<file path="src/rtl/led_pwm_controller.sv">
// Memory-mapped LED peripheral: per-channel enable, PWM duty and blink gating.
// Define LED_BLINK_EN to build the BLINK/BPER registers and the blink phase generator.
module led_pwm_controller #(
    parameter int unsigned NUM_LEDS = 8,
    parameter int unsigned PWM_BITS = 8,
    parameter int unsigned PRESCALE = 256
) (
    input  logic                clk,
    input  logic                reset,
    input  logic                cs,
    input  logic                we,
    input  logic [1:0]          reg_sel,
    input  logic [15:0]         in,
    output logic [15:0]         out,
    output logic [NUM_LEDS-1:0] led
);

    localparam int unsigned PS_W = (PRESCALE > 1) ? $clog2(PRESCALE) : 1;

    logic                wr_en;
    logic                wr_duty;
    logic [NUM_LEDS-1:0] en_q;
    logic [PWM_BITS-1:0] duty [NUM_LEDS];
    logic [PS_W-1:0]     prescaler;
    logic                step;
    logic [PWM_BITS-1:0] pwm_cnt;
    logic                pwm_wrap;
    logic [NUM_LEDS-1:0] pwm_on;
    logic [NUM_LEDS-1:0] blink_q;
    logic [15:0]         bper_q;
    logic                blink_phase;
    logic                unused_in;

    assign unused_in = ^in;
    assign wr_en     = cs && we && (reg_sel == 2'd0);
    assign wr_duty   = cs && we && (reg_sel == 2'd2);

    always_ff @(posedge clk) begin
        if (reset) begin
            en_q <= '0;
        end else if (wr_en) begin
            en_q <= in[NUM_LEDS-1:0];
        end
    end

    // Matching against each legal channel number drops out-of-range indexes.
    always_ff @(posedge clk) begin
        if (reset) begin
            for (int unsigned i = 0; i < NUM_LEDS; i++) begin
                duty[i] <= '1;
            end
        end else if (wr_duty) begin
            for (int unsigned i = 0; i < NUM_LEDS; i++) begin
                if (in[11:8] == 4'(i)) begin
                    duty[i] <= in[PWM_BITS-1:0];
                end
            end
        end
    end

    assign step     = (prescaler == PS_W'(PRESCALE - 1));
    assign pwm_wrap = step && (pwm_cnt == '1);

    always_ff @(posedge clk) begin
        if (reset) begin
            prescaler <= '0;
            pwm_cnt   <= '0;
        end else begin
            prescaler <= step ? '0 : prescaler + PS_W'(1);
            if (step) begin
                pwm_cnt <= pwm_cnt + PWM_BITS'(1);
            end
        end
    end

    always_comb begin
        pwm_on = '0;
        for (int unsigned i = 0; i < NUM_LEDS; i++) begin
            pwm_on[i] = (duty[i] == '1) || (pwm_cnt < duty[i]);
        end
    end

`ifdef LED_BLINK_EN
    logic        wr_blink;
    logic        wr_bper;
    logic [15:0] blink_cnt;

    assign wr_blink = cs && we && (reg_sel == 2'd1);
    assign wr_bper  = cs && we && (reg_sel == 2'd3);

    // A BPER write restarts the half-period count, so a shorter period never overruns.
    always_ff @(posedge clk) begin
        if (reset) begin
            blink_q     <= '0;
            bper_q      <= '0;
            blink_cnt   <= '0;
            blink_phase <= 1'b1;
        end else begin
            if (wr_blink) begin
                blink_q <= in[NUM_LEDS-1:0];
            end
            if (wr_bper) begin
                bper_q    <= in;
                blink_cnt <= '0;
            end else if (pwm_wrap) begin
                if (blink_cnt == bper_q) begin
                    blink_cnt   <= '0;
                    blink_phase <= ~blink_phase;
                end else begin
                    blink_cnt <= blink_cnt + 16'd1;
                end
            end
        end
    end
`else
    assign blink_q     = '0;
    assign bper_q      = '0;
    assign blink_phase = 1'b1;
`endif

    always_ff @(posedge clk) begin
        if (reset) begin
            led <= '0;
        end else begin
            led <= en_q & pwm_on & (~blink_q | {NUM_LEDS{blink_phase}});
        end
    end

    always_comb begin
        out = '0;
        if (cs) begin
            case (reg_sel)
                2'd0: out[NUM_LEDS-1:0] = en_q;
                2'd1: out[NUM_LEDS-1:0] = blink_q;
                2'd2: begin
                    out[15]           = blink_phase;
                    out[NUM_LEDS-1:0] = led;
                end
                default: out = bper_q;
            endcase
        end
    end

endmodule

</file>
<file path="config.mk">
export PLATFORM = ihp-sg13g2
export DESIGN_NAME = led_pwm_controller
export DESIGN_NICKNAME = d
export VERILOG_FILES = /design/src/rtl/led_pwm_controller.sv
export SDC_FILE = /design/constraint.sdc
export NUM_CORES = 1
export LEC_CHECK = 0
export ABC_CLOCK_PERIOD_IN_PS = 3500
export BUFFER_PORTS_ARGS = -buffer_cell sg13g2_buf_2
export CAP_MARGIN = 10
export CORE_ASPECT_RATIO = 0.9
export CORE_UTILIZATION = 40
export CTS_CLUSTER_SIZE = 8
export DETAILED_ROUTE_END_ITERATION = 10
export GPL_TIMING_DRIVEN = 0
export HOLD_SLACK_MARGIN = 0.06
export PLACE_DENSITY = 0.67
export RECOVER_POWER = 100
export SYNTH_ARGS = -nofsm -noshare
export SYNTH_HDL_FRONTEND = slang
export SYNTH_SLANG_ARGS = --single-unit
</file>
<file path="constraint.sdc">
create_clock -name clk -period 3.5 [get_ports clk]
set_clock_uncertainty 0.1 [all_clocks]
set_input_delay 0.525 -clock clk [delete_from_list [all_inputs] [get_ports clk]]
set_output_delay 0.525 -clock clk [all_outputs]
set_load 0.01 [all_outputs]
</file>
==> summary by stage, run 1 <==
Outcome
The flow ran to the end, but the final reports show violations. The final reports fail on max-fanout violations.

Route
The iteration-0 DRC count of the detailed router is 327. Using the TritonRoute via totals, the vias-per-cell ratio works out to 6.13. The routed length on Metal3 is 10.9 mm. After detailed routing, the wire length on Metal2 is 10.5 mm.

The number of detailed-route iterations in the first pass is 5. After detailed routing, the average wire length per cell comes to 27.0 microns. The total DRC errors in the routed layout is 0.

The via count is 5,175. The amount of wire on Metal4 after detailed routing is 1.41 mm. In this run the remaining antenna-violating nets after routing total 0. The total wire length is 22.8 mm.

Clock tree
After clock tree synthesis, the clock-pin slew on the worst setup and hold paths is 30 ps. The clock reaches the later pin of the worst-skew pair after 300 ps. CTS placed an instance of sg13g2_buf_8 at the clock tree root.

The count of clock tree sinks is 96. The number of levels in the clock H-tree is 4. The total clock buffers created by CTS is 17.

The number of hold-repair buffers added at the cts stage is 0. The number of gates given a new drive strength after cts is 0. No sink is reached through more buffers than the 2 on the longest clock path. The buffers inserted during post-CTS setup optimization is 0.

TritonCTS built the clock tree.

Timing
Setup violations remaining at the end of the flow were counted as 0. The worst-case headroom to the max-slew limit is 78.7%. For the pin with the worst max-slew slack, the measured transition is 535 ps. Timing would allow up to 482 MHz.

The final setup TNS is 0 ps. Counting I/O delays and the setup requirement, the final critical path takes 2080 ps. The max-fanout violation count is 1.

The post-route clock period utilization is 59.3%. Final hold analysis gives a worst-case slack of 195 ps. Setup repair after global routing left no endpoint under its margin. The final hold violation count is 0. The max-slew violation count is 0.

Final layout
The proportion of layout cells with a drive suffix above 1 is 4.86%. 0 antenna diodes ended up in the layout. Measured on the finished design, the core utilization comes to 48.2%.

In the final design database the tool counted 868 nets. Compared with the post-synthesis result, the final layout area differs by 19.1%. After routing the design area is 0.0117 sq mm.

Setup path
The critical path starts at cs. STA classifies the critical path startpoint as an input port. In this run the worst path has a maximum fanout of 8. The worst register-to-register path begins at pwm_cnt[1]. The kind of end point of the critical path is a register.

By startpoint and endpoint, the worst setup path is classified as in -> reg. The data arrival at the endpoint of the critical path is 2150 ps. The data required time of the critical path is 3570 ps. The worst register-to-register path has a depth of 9.

The endpoint identified for the worst register-to-register timing path is led[0]. The capturing instance or port of the critical path is duty[1][7]. The slack of the worst reg-to-reg path is 1600 ps.

Floorplanning
The top-level port count is 46. The die outline area is 0.0369 sq mm. The initial utilization of the core area, before any placement, comes to 40.5%. The floorplan has 39 rows.

The region available for standard cell placement spans 0.0243 sq mm. The floorplan step set the die height to 184 microns. In this run the horizontal extent of the chip is 200 microns.

The tap cell count is 0.

Synth
Counting flops and latches in the post-synthesis netlist gives 96. Ranked by total cell area, the synthesized netlist is headed by sg13g2_dfrbpq_1 48%, sg13g2_a21oi_1 5.9%, sg13g2_nand2_1 5.9%. After synthesis, flip-flops and latches occupy 47.7% of the total area.

For this run, the leading register cell type out of synthesis is sg13g2_dfrbpq_1. Of the post-synthesis cell area, the dominant cell type holds 47.7%. Synthesis instantiated 32 different standard cells from the library. After synthesis, the mean cell area works out to 15.0 sq um. The mapped netlist covers 0.00986 sq mm. The instance count of the mapped netlist is 658. sg13g2_dfrbpq_1 takes more of the synthesized area than any other cell. The number of warnings issued by yosys is 1. The most common cell in the synthesized netlist is sg13g2_dfrbpq_1. Sorting the synthesized cells by how often they occur yields 96 x sg13g2_dfrbpq_1, 80 x sg13g2_nand2_1, 64 x sg13g2_a21oi_1, 63 x sg13g2_o21ai_1, 52 x sg13g2_nand2b_1.

Global route
Global routing finished with a remaining overflow of 0. Global routing used 8.51% of the available tracks. The number of antenna violations at the first check in global routing came to 0. The number of global-route vias before repair came to 5,163.

The first-pass GRT wire length is 34.7 mm. Entering global routing, the biggest net connects 17 pins.

Pwr
The power per cell area is 212 mW/mm^2. Across the VDD grid, the largest voltage drop is 4380 uV. The analysis attributes to cell leakage a power of 839 nW. The design draws 2.49 mW.

Placed design
The wire-length estimate of the detail-placed layout is 17.4 mm. The global placer's final weighted congestion is 0.448. In this run the cell area measured after placement is 0.0111 sq mm. Port buffering added 33 buffers.

Run
Across the run, the number of max-cap violations was 0.

Hold path
The tightest min-delay check is of the reg -> reg type.
[kinds of logic after synthesis]
group	Yosys count	synth area share [%]
xor gates and xnor gates	15	2.21
buffers and inverters	81	6.77
DFF	96	47.7
and+or+nand+nor	309	27.7
other	2	0.147
AOI/OAI and AO/OA	155	15.4
[final cells by class]
cell class	instances	area [sq um]
fillers	1480	12600
flip-flops and latches	96	4700
multi-input cells	479	4430
clock buffers	17	749
tie cells	103	748
repair buffers	68	519
plain buffers	49	419
inverters	32	178
[power breakdown]
group          internal, mW  switching (mW)  total (mW)
Combinational        0.0218          0.0581      0.0800
Sequential             1.39         0.00484        1.40
Clock                 0.684           0.326        1.01
Total                  2.10           0.389        2.49
[worst max-delay path: stages]
cell and delay, ps:
sg13g2_buf_1 60, sg13g2_nor2b_1 170, sg13g2_nand4_1 140, sg13g2_buf_1 130, sg13g2_buf_1 210, sg13g2_nor3_1 340
sg13g2_buf_1 190, sg13g2_buf_1 200, sg13g2_nand2b_1 110, sg13g2_nand3_1 70
[routing by layer]
layer / track usage [%] / vias to the layer above / share of wire [%]
Metal1: - / 2614 / -
Metal2: 19.5 / 2383 / 46
Metal5: 0 / - / 0.30
Metal4: 0.696 / 5 / 6.2
Metal3: 14.4 / 173 / 48
[worst min path at each step]
stage	from	endpoint	slack [ps]	cells after the start
6_report	en_q[7]	led[7]	200	2
5_1_grt	en_q[7]	led[7]	230	2
4_1_cts	en_q[7]	led[7]	210	2
3_5_place_dp	en_q[4]	led[4]	200	2
3_3_place_gp	en_q[4]	led[4]	190	2
2_1_floorplan	en_q[4]	led[4]	160	2
[metrics by stage]
stage               setup WS (ps)  cells
floorplan                    1890    759
global placement             1640    792
detailed placement           1310    827
CTS                          1490    844
global route                 1290    844
finish                       1420    844
[state kept, by name (all words and copies together) (netlist names)]
signal	cells
prescaler	8
led	8
pwm_cnt	8
duty	64
en_q	8
[cell usage in the layout (no fill, tap or decap), drive strengths merged]
cell type	netlist	routed
xor2	5	5
a22oi	8	8
a21o	5	5
and4	1	1
tiehi	1	96
nand3b	1	1
nor3	44	44
nor2b	23	23
buf	49	134
a221oi	15	15
nor4	3	3
a21oi	64	64
nand2	80	80
and2	5	5
inv	32	32
nand3	47	47
or3	3	3
nand2b	52	52
tielo	1	7
xnor2	10	10
o21ai	63	63
and3	2	2
nand4	21	21
nor2	27	27
dfrbpq	96	96
No activity file was read; power rests on OpenSTA's default activity.
==> run 2: changes to the inputs <==
ABC_CLOCK_PERIOD_IN_PS = 2100   (was 3500)
clock period = 2.1 ns   (was 3.5 ns; I/O delays follow)
==> run 2 against run 1 <==
Compared with the run above:
- the run still ends with max-fanout violations unresolved
- power increased by 67%
- largest cell class unchanged
- first-iteration DRC count grew 0.31%
- sequential power is 66% higher
- largest power group unchanged
- flip-flop and latch count unchanged
- clock power is 67% higher
- routed wire length grew 0.21%
- highest routed layer unchanged
==> summary by stage, run 2 (synthesis results as in run 1) <==
Timing
Setup repair after global routing left no endpoint under its margin. The post-route clock period utilization is 88.8%. The setup violation total in the final timing report is 0. The slew of the pin with the lowest slew margin is 531 ps.

The max-fanout violation count is 1. The worst path meets setup with 235 ps of slack. The final hold violation count is 0. The shortest period the worst path allows is 1870 ps. The final setup TNS is 0 ps. The achievable clock frequency is 536 MHz. Headroom to the max-slew limit came out at 78.8%.

The max-slew violation count is 0.

Route
The number of routed nets with antenna violations is 0. After detailed routing, the average wire length per cell comes to 27.1 microns. After detailed routing, the number of vias per cell comes to 6.16. The iteration-0 DRC count of the detailed router is 328. The number of detailed-route iterations in the first pass is 5. The total DRC errors in the routed layout is 0. The final layout contains routed wiring with a total length of 22.9 mm. Detailed routing inserted a total of 5,198 vias.

Setup path
STA puts the critical path data required time at 2170 ps. The critical path launch point type is an input port. The largest single stage delay on the critical path is 340 ps. The cell family contributing the most delay on the critical path is simple AND/OR/NAND/NOR gates. The total buffers and inverters traversed by the critical path is 5.

The cell repeated most along the worst path is sg13g2_buf_1. The highest-delay cell along the critical path is sg13g2_nor3_1. The kind of end point of the critical path is a register. The largest fanout on the critical path is 8. The worst setup path is of the in -> reg kind.

The worst register-to-register path ends at led[0]. The critical path goes through buf_1, nor2b_1, nand4_1, buf_1, buf_1, nor3_1, buf_1, buf_1, nand2b_1, nand3_1. The startpoint identified for the worst register-to-register timing path is pwm_cnt[1]. The launching instance or port of the critical path is cs. At the worst endpoint, the arrival time is 1940 ps.

Measured in cells, the most critical reg-to-reg path has a length of 9. The slack of the worst reg-to-reg path is 240 ps.

Hold path
The class of the worst hold path is in -> reg. The worst hold path begins at in[7]. The cell depth of the worst min-delay path is 3.

For hold timing, the worst endpoint is duty[1][31].

Floorplanning
The die covers 0.0369 sq mm. The top-level port count is 46. From left edge to right edge, the die measures 200 microns. The core region is 0.0243 sq mm. For this configuration, the core starts out at a cell density of 40.5%. The vertical die dimension is 184 microns.

The number of core rows is 39. The tap cell count is 0.

Final layout
The total of fill cells in the finished design is 1,480. Registers take 0.00470 sq mm. duty holds more flip-flops than any other register. The finished layout holds 844 standard cells, fillers aside. The register with the most flip-flops in the layout has 64 of them. After the last flow step, the layout net total stands at 868. The proportion of layout cells with a drive suffix above 1 is 5.09%. The multi-input combinational cells in the finished layout cover a total of 0.00443 sq mm.

The antenna diode instance count is 0. The final cell utilization of the core is 48.3%. Leaving out fill and tap cells, the most frequent cells in the layout are 96 x sg13g2_buf_1, 96 x sg13g2_dfrbpq_1, 96 x sg13g2_tiehi. The synthesis-to-finish area growth is 19.3%.

Clock tree
The clock passes through at most 2 buffers. The clock root buffer is sg13g2_buf_8. TritonCTS built the clock tree. The number of gates given a new drive strength after cts is 0. In this run, post-CTS hold repair placed 0 buffers. After clock tree synthesis, the setup repair step added 0 buffers. The H-tree generated during clock tree synthesis spans 4 levels.

Counting every sink on the clock net gives 96. The clock network latency to the later pin of the worst-skew pair is 300 ps. The clock-pin slew of the registers on the worst-case setup and hold paths is 30 ps. The total clock buffers created by CTS is 17.

Outcome
The flow ran to the end, but the final reports show violations. The final reports fail on max-fanout violations.

Placed design
The post-DP HPWL is 17.4 mm. The worst setup slack after placement is 119 ps. In this run the tool buffered the top-level ports with 33 buffer cells. The global placer's final weighted congestion is 0.448. After detailed placement, the design holds a cell count of 827.

Global route
The pin count of the biggest net entering global routing is 17. The number of global-route vias before repair came to 5,163. The first-pass GRT wire length is 34.7 mm.

The number of antenna violations at the first check in global routing is 0. In the global route stage, overall resource usage came out at 8.51%. The final global-route overflow total is 0.

Pwr
The power per cell area is 353 mW/mm^2. The leakage power total is 838 nW. VDD sags by at most 7430 uV. The design draws 4.15 mW.

Run
The number of max-cap violations is 0.
[run 2: cell types whose count changed in the layout (fill, tap and decap cells not counted)]
cell          delta
sg13g2_buf_4     +2
sg13g2_buf_1     -2
[run 2: layout make-up]
type                            count  share of cell area [%]
Sequential cell                    96                    40.0
Multi-Input combinational cell    479                    37.7
Clock buffer                       17                    6.37
Tie cell                          103                    6.36
Timing Repair Buffer               68                    4.41
Buffer                             49                    3.69
Inverter                           32                    1.51
[run 2: worst max path at each step]
stage | to | cells after the start
after global routing | led[6] | 9
final | duty[1][7] | 10
after CTS | led[0] | 9
after global placement | duty[1][6] | 8
after detailed placement | duty[1][7] | 10
after floorplan | pwm_cnt[6] | 8
[run 2: per-stage QoR]
step	hold WS, ps	area [sq um]
finish	163	11800
global route	143	11800
CTS	142	11900
detailed placement	200	11100
global placement	190	10900
floorplan	159	10600
[run 2: worst min-delay path: stages]
cell	delay (ps)
sg13g2_buf_2	100
sg13g2_nand2_1	50
sg13g2_nand3_1	60
[run 2: per-layer routing]
layer | wire length (microns) | track usage [%]
Metal2 | 10600 | 19.5
Metal5 | 41 | 0
Metal3 | 10900 | 14.4
Metal4 | 1360 | 0.696
[run 2: where the power goes]
part           total [mW]  internal [mW]  switching, mW
sequential           2.33           2.32        0.00804
combinational       0.134         0.0370         0.0970
clock                1.69           1.14          0.547
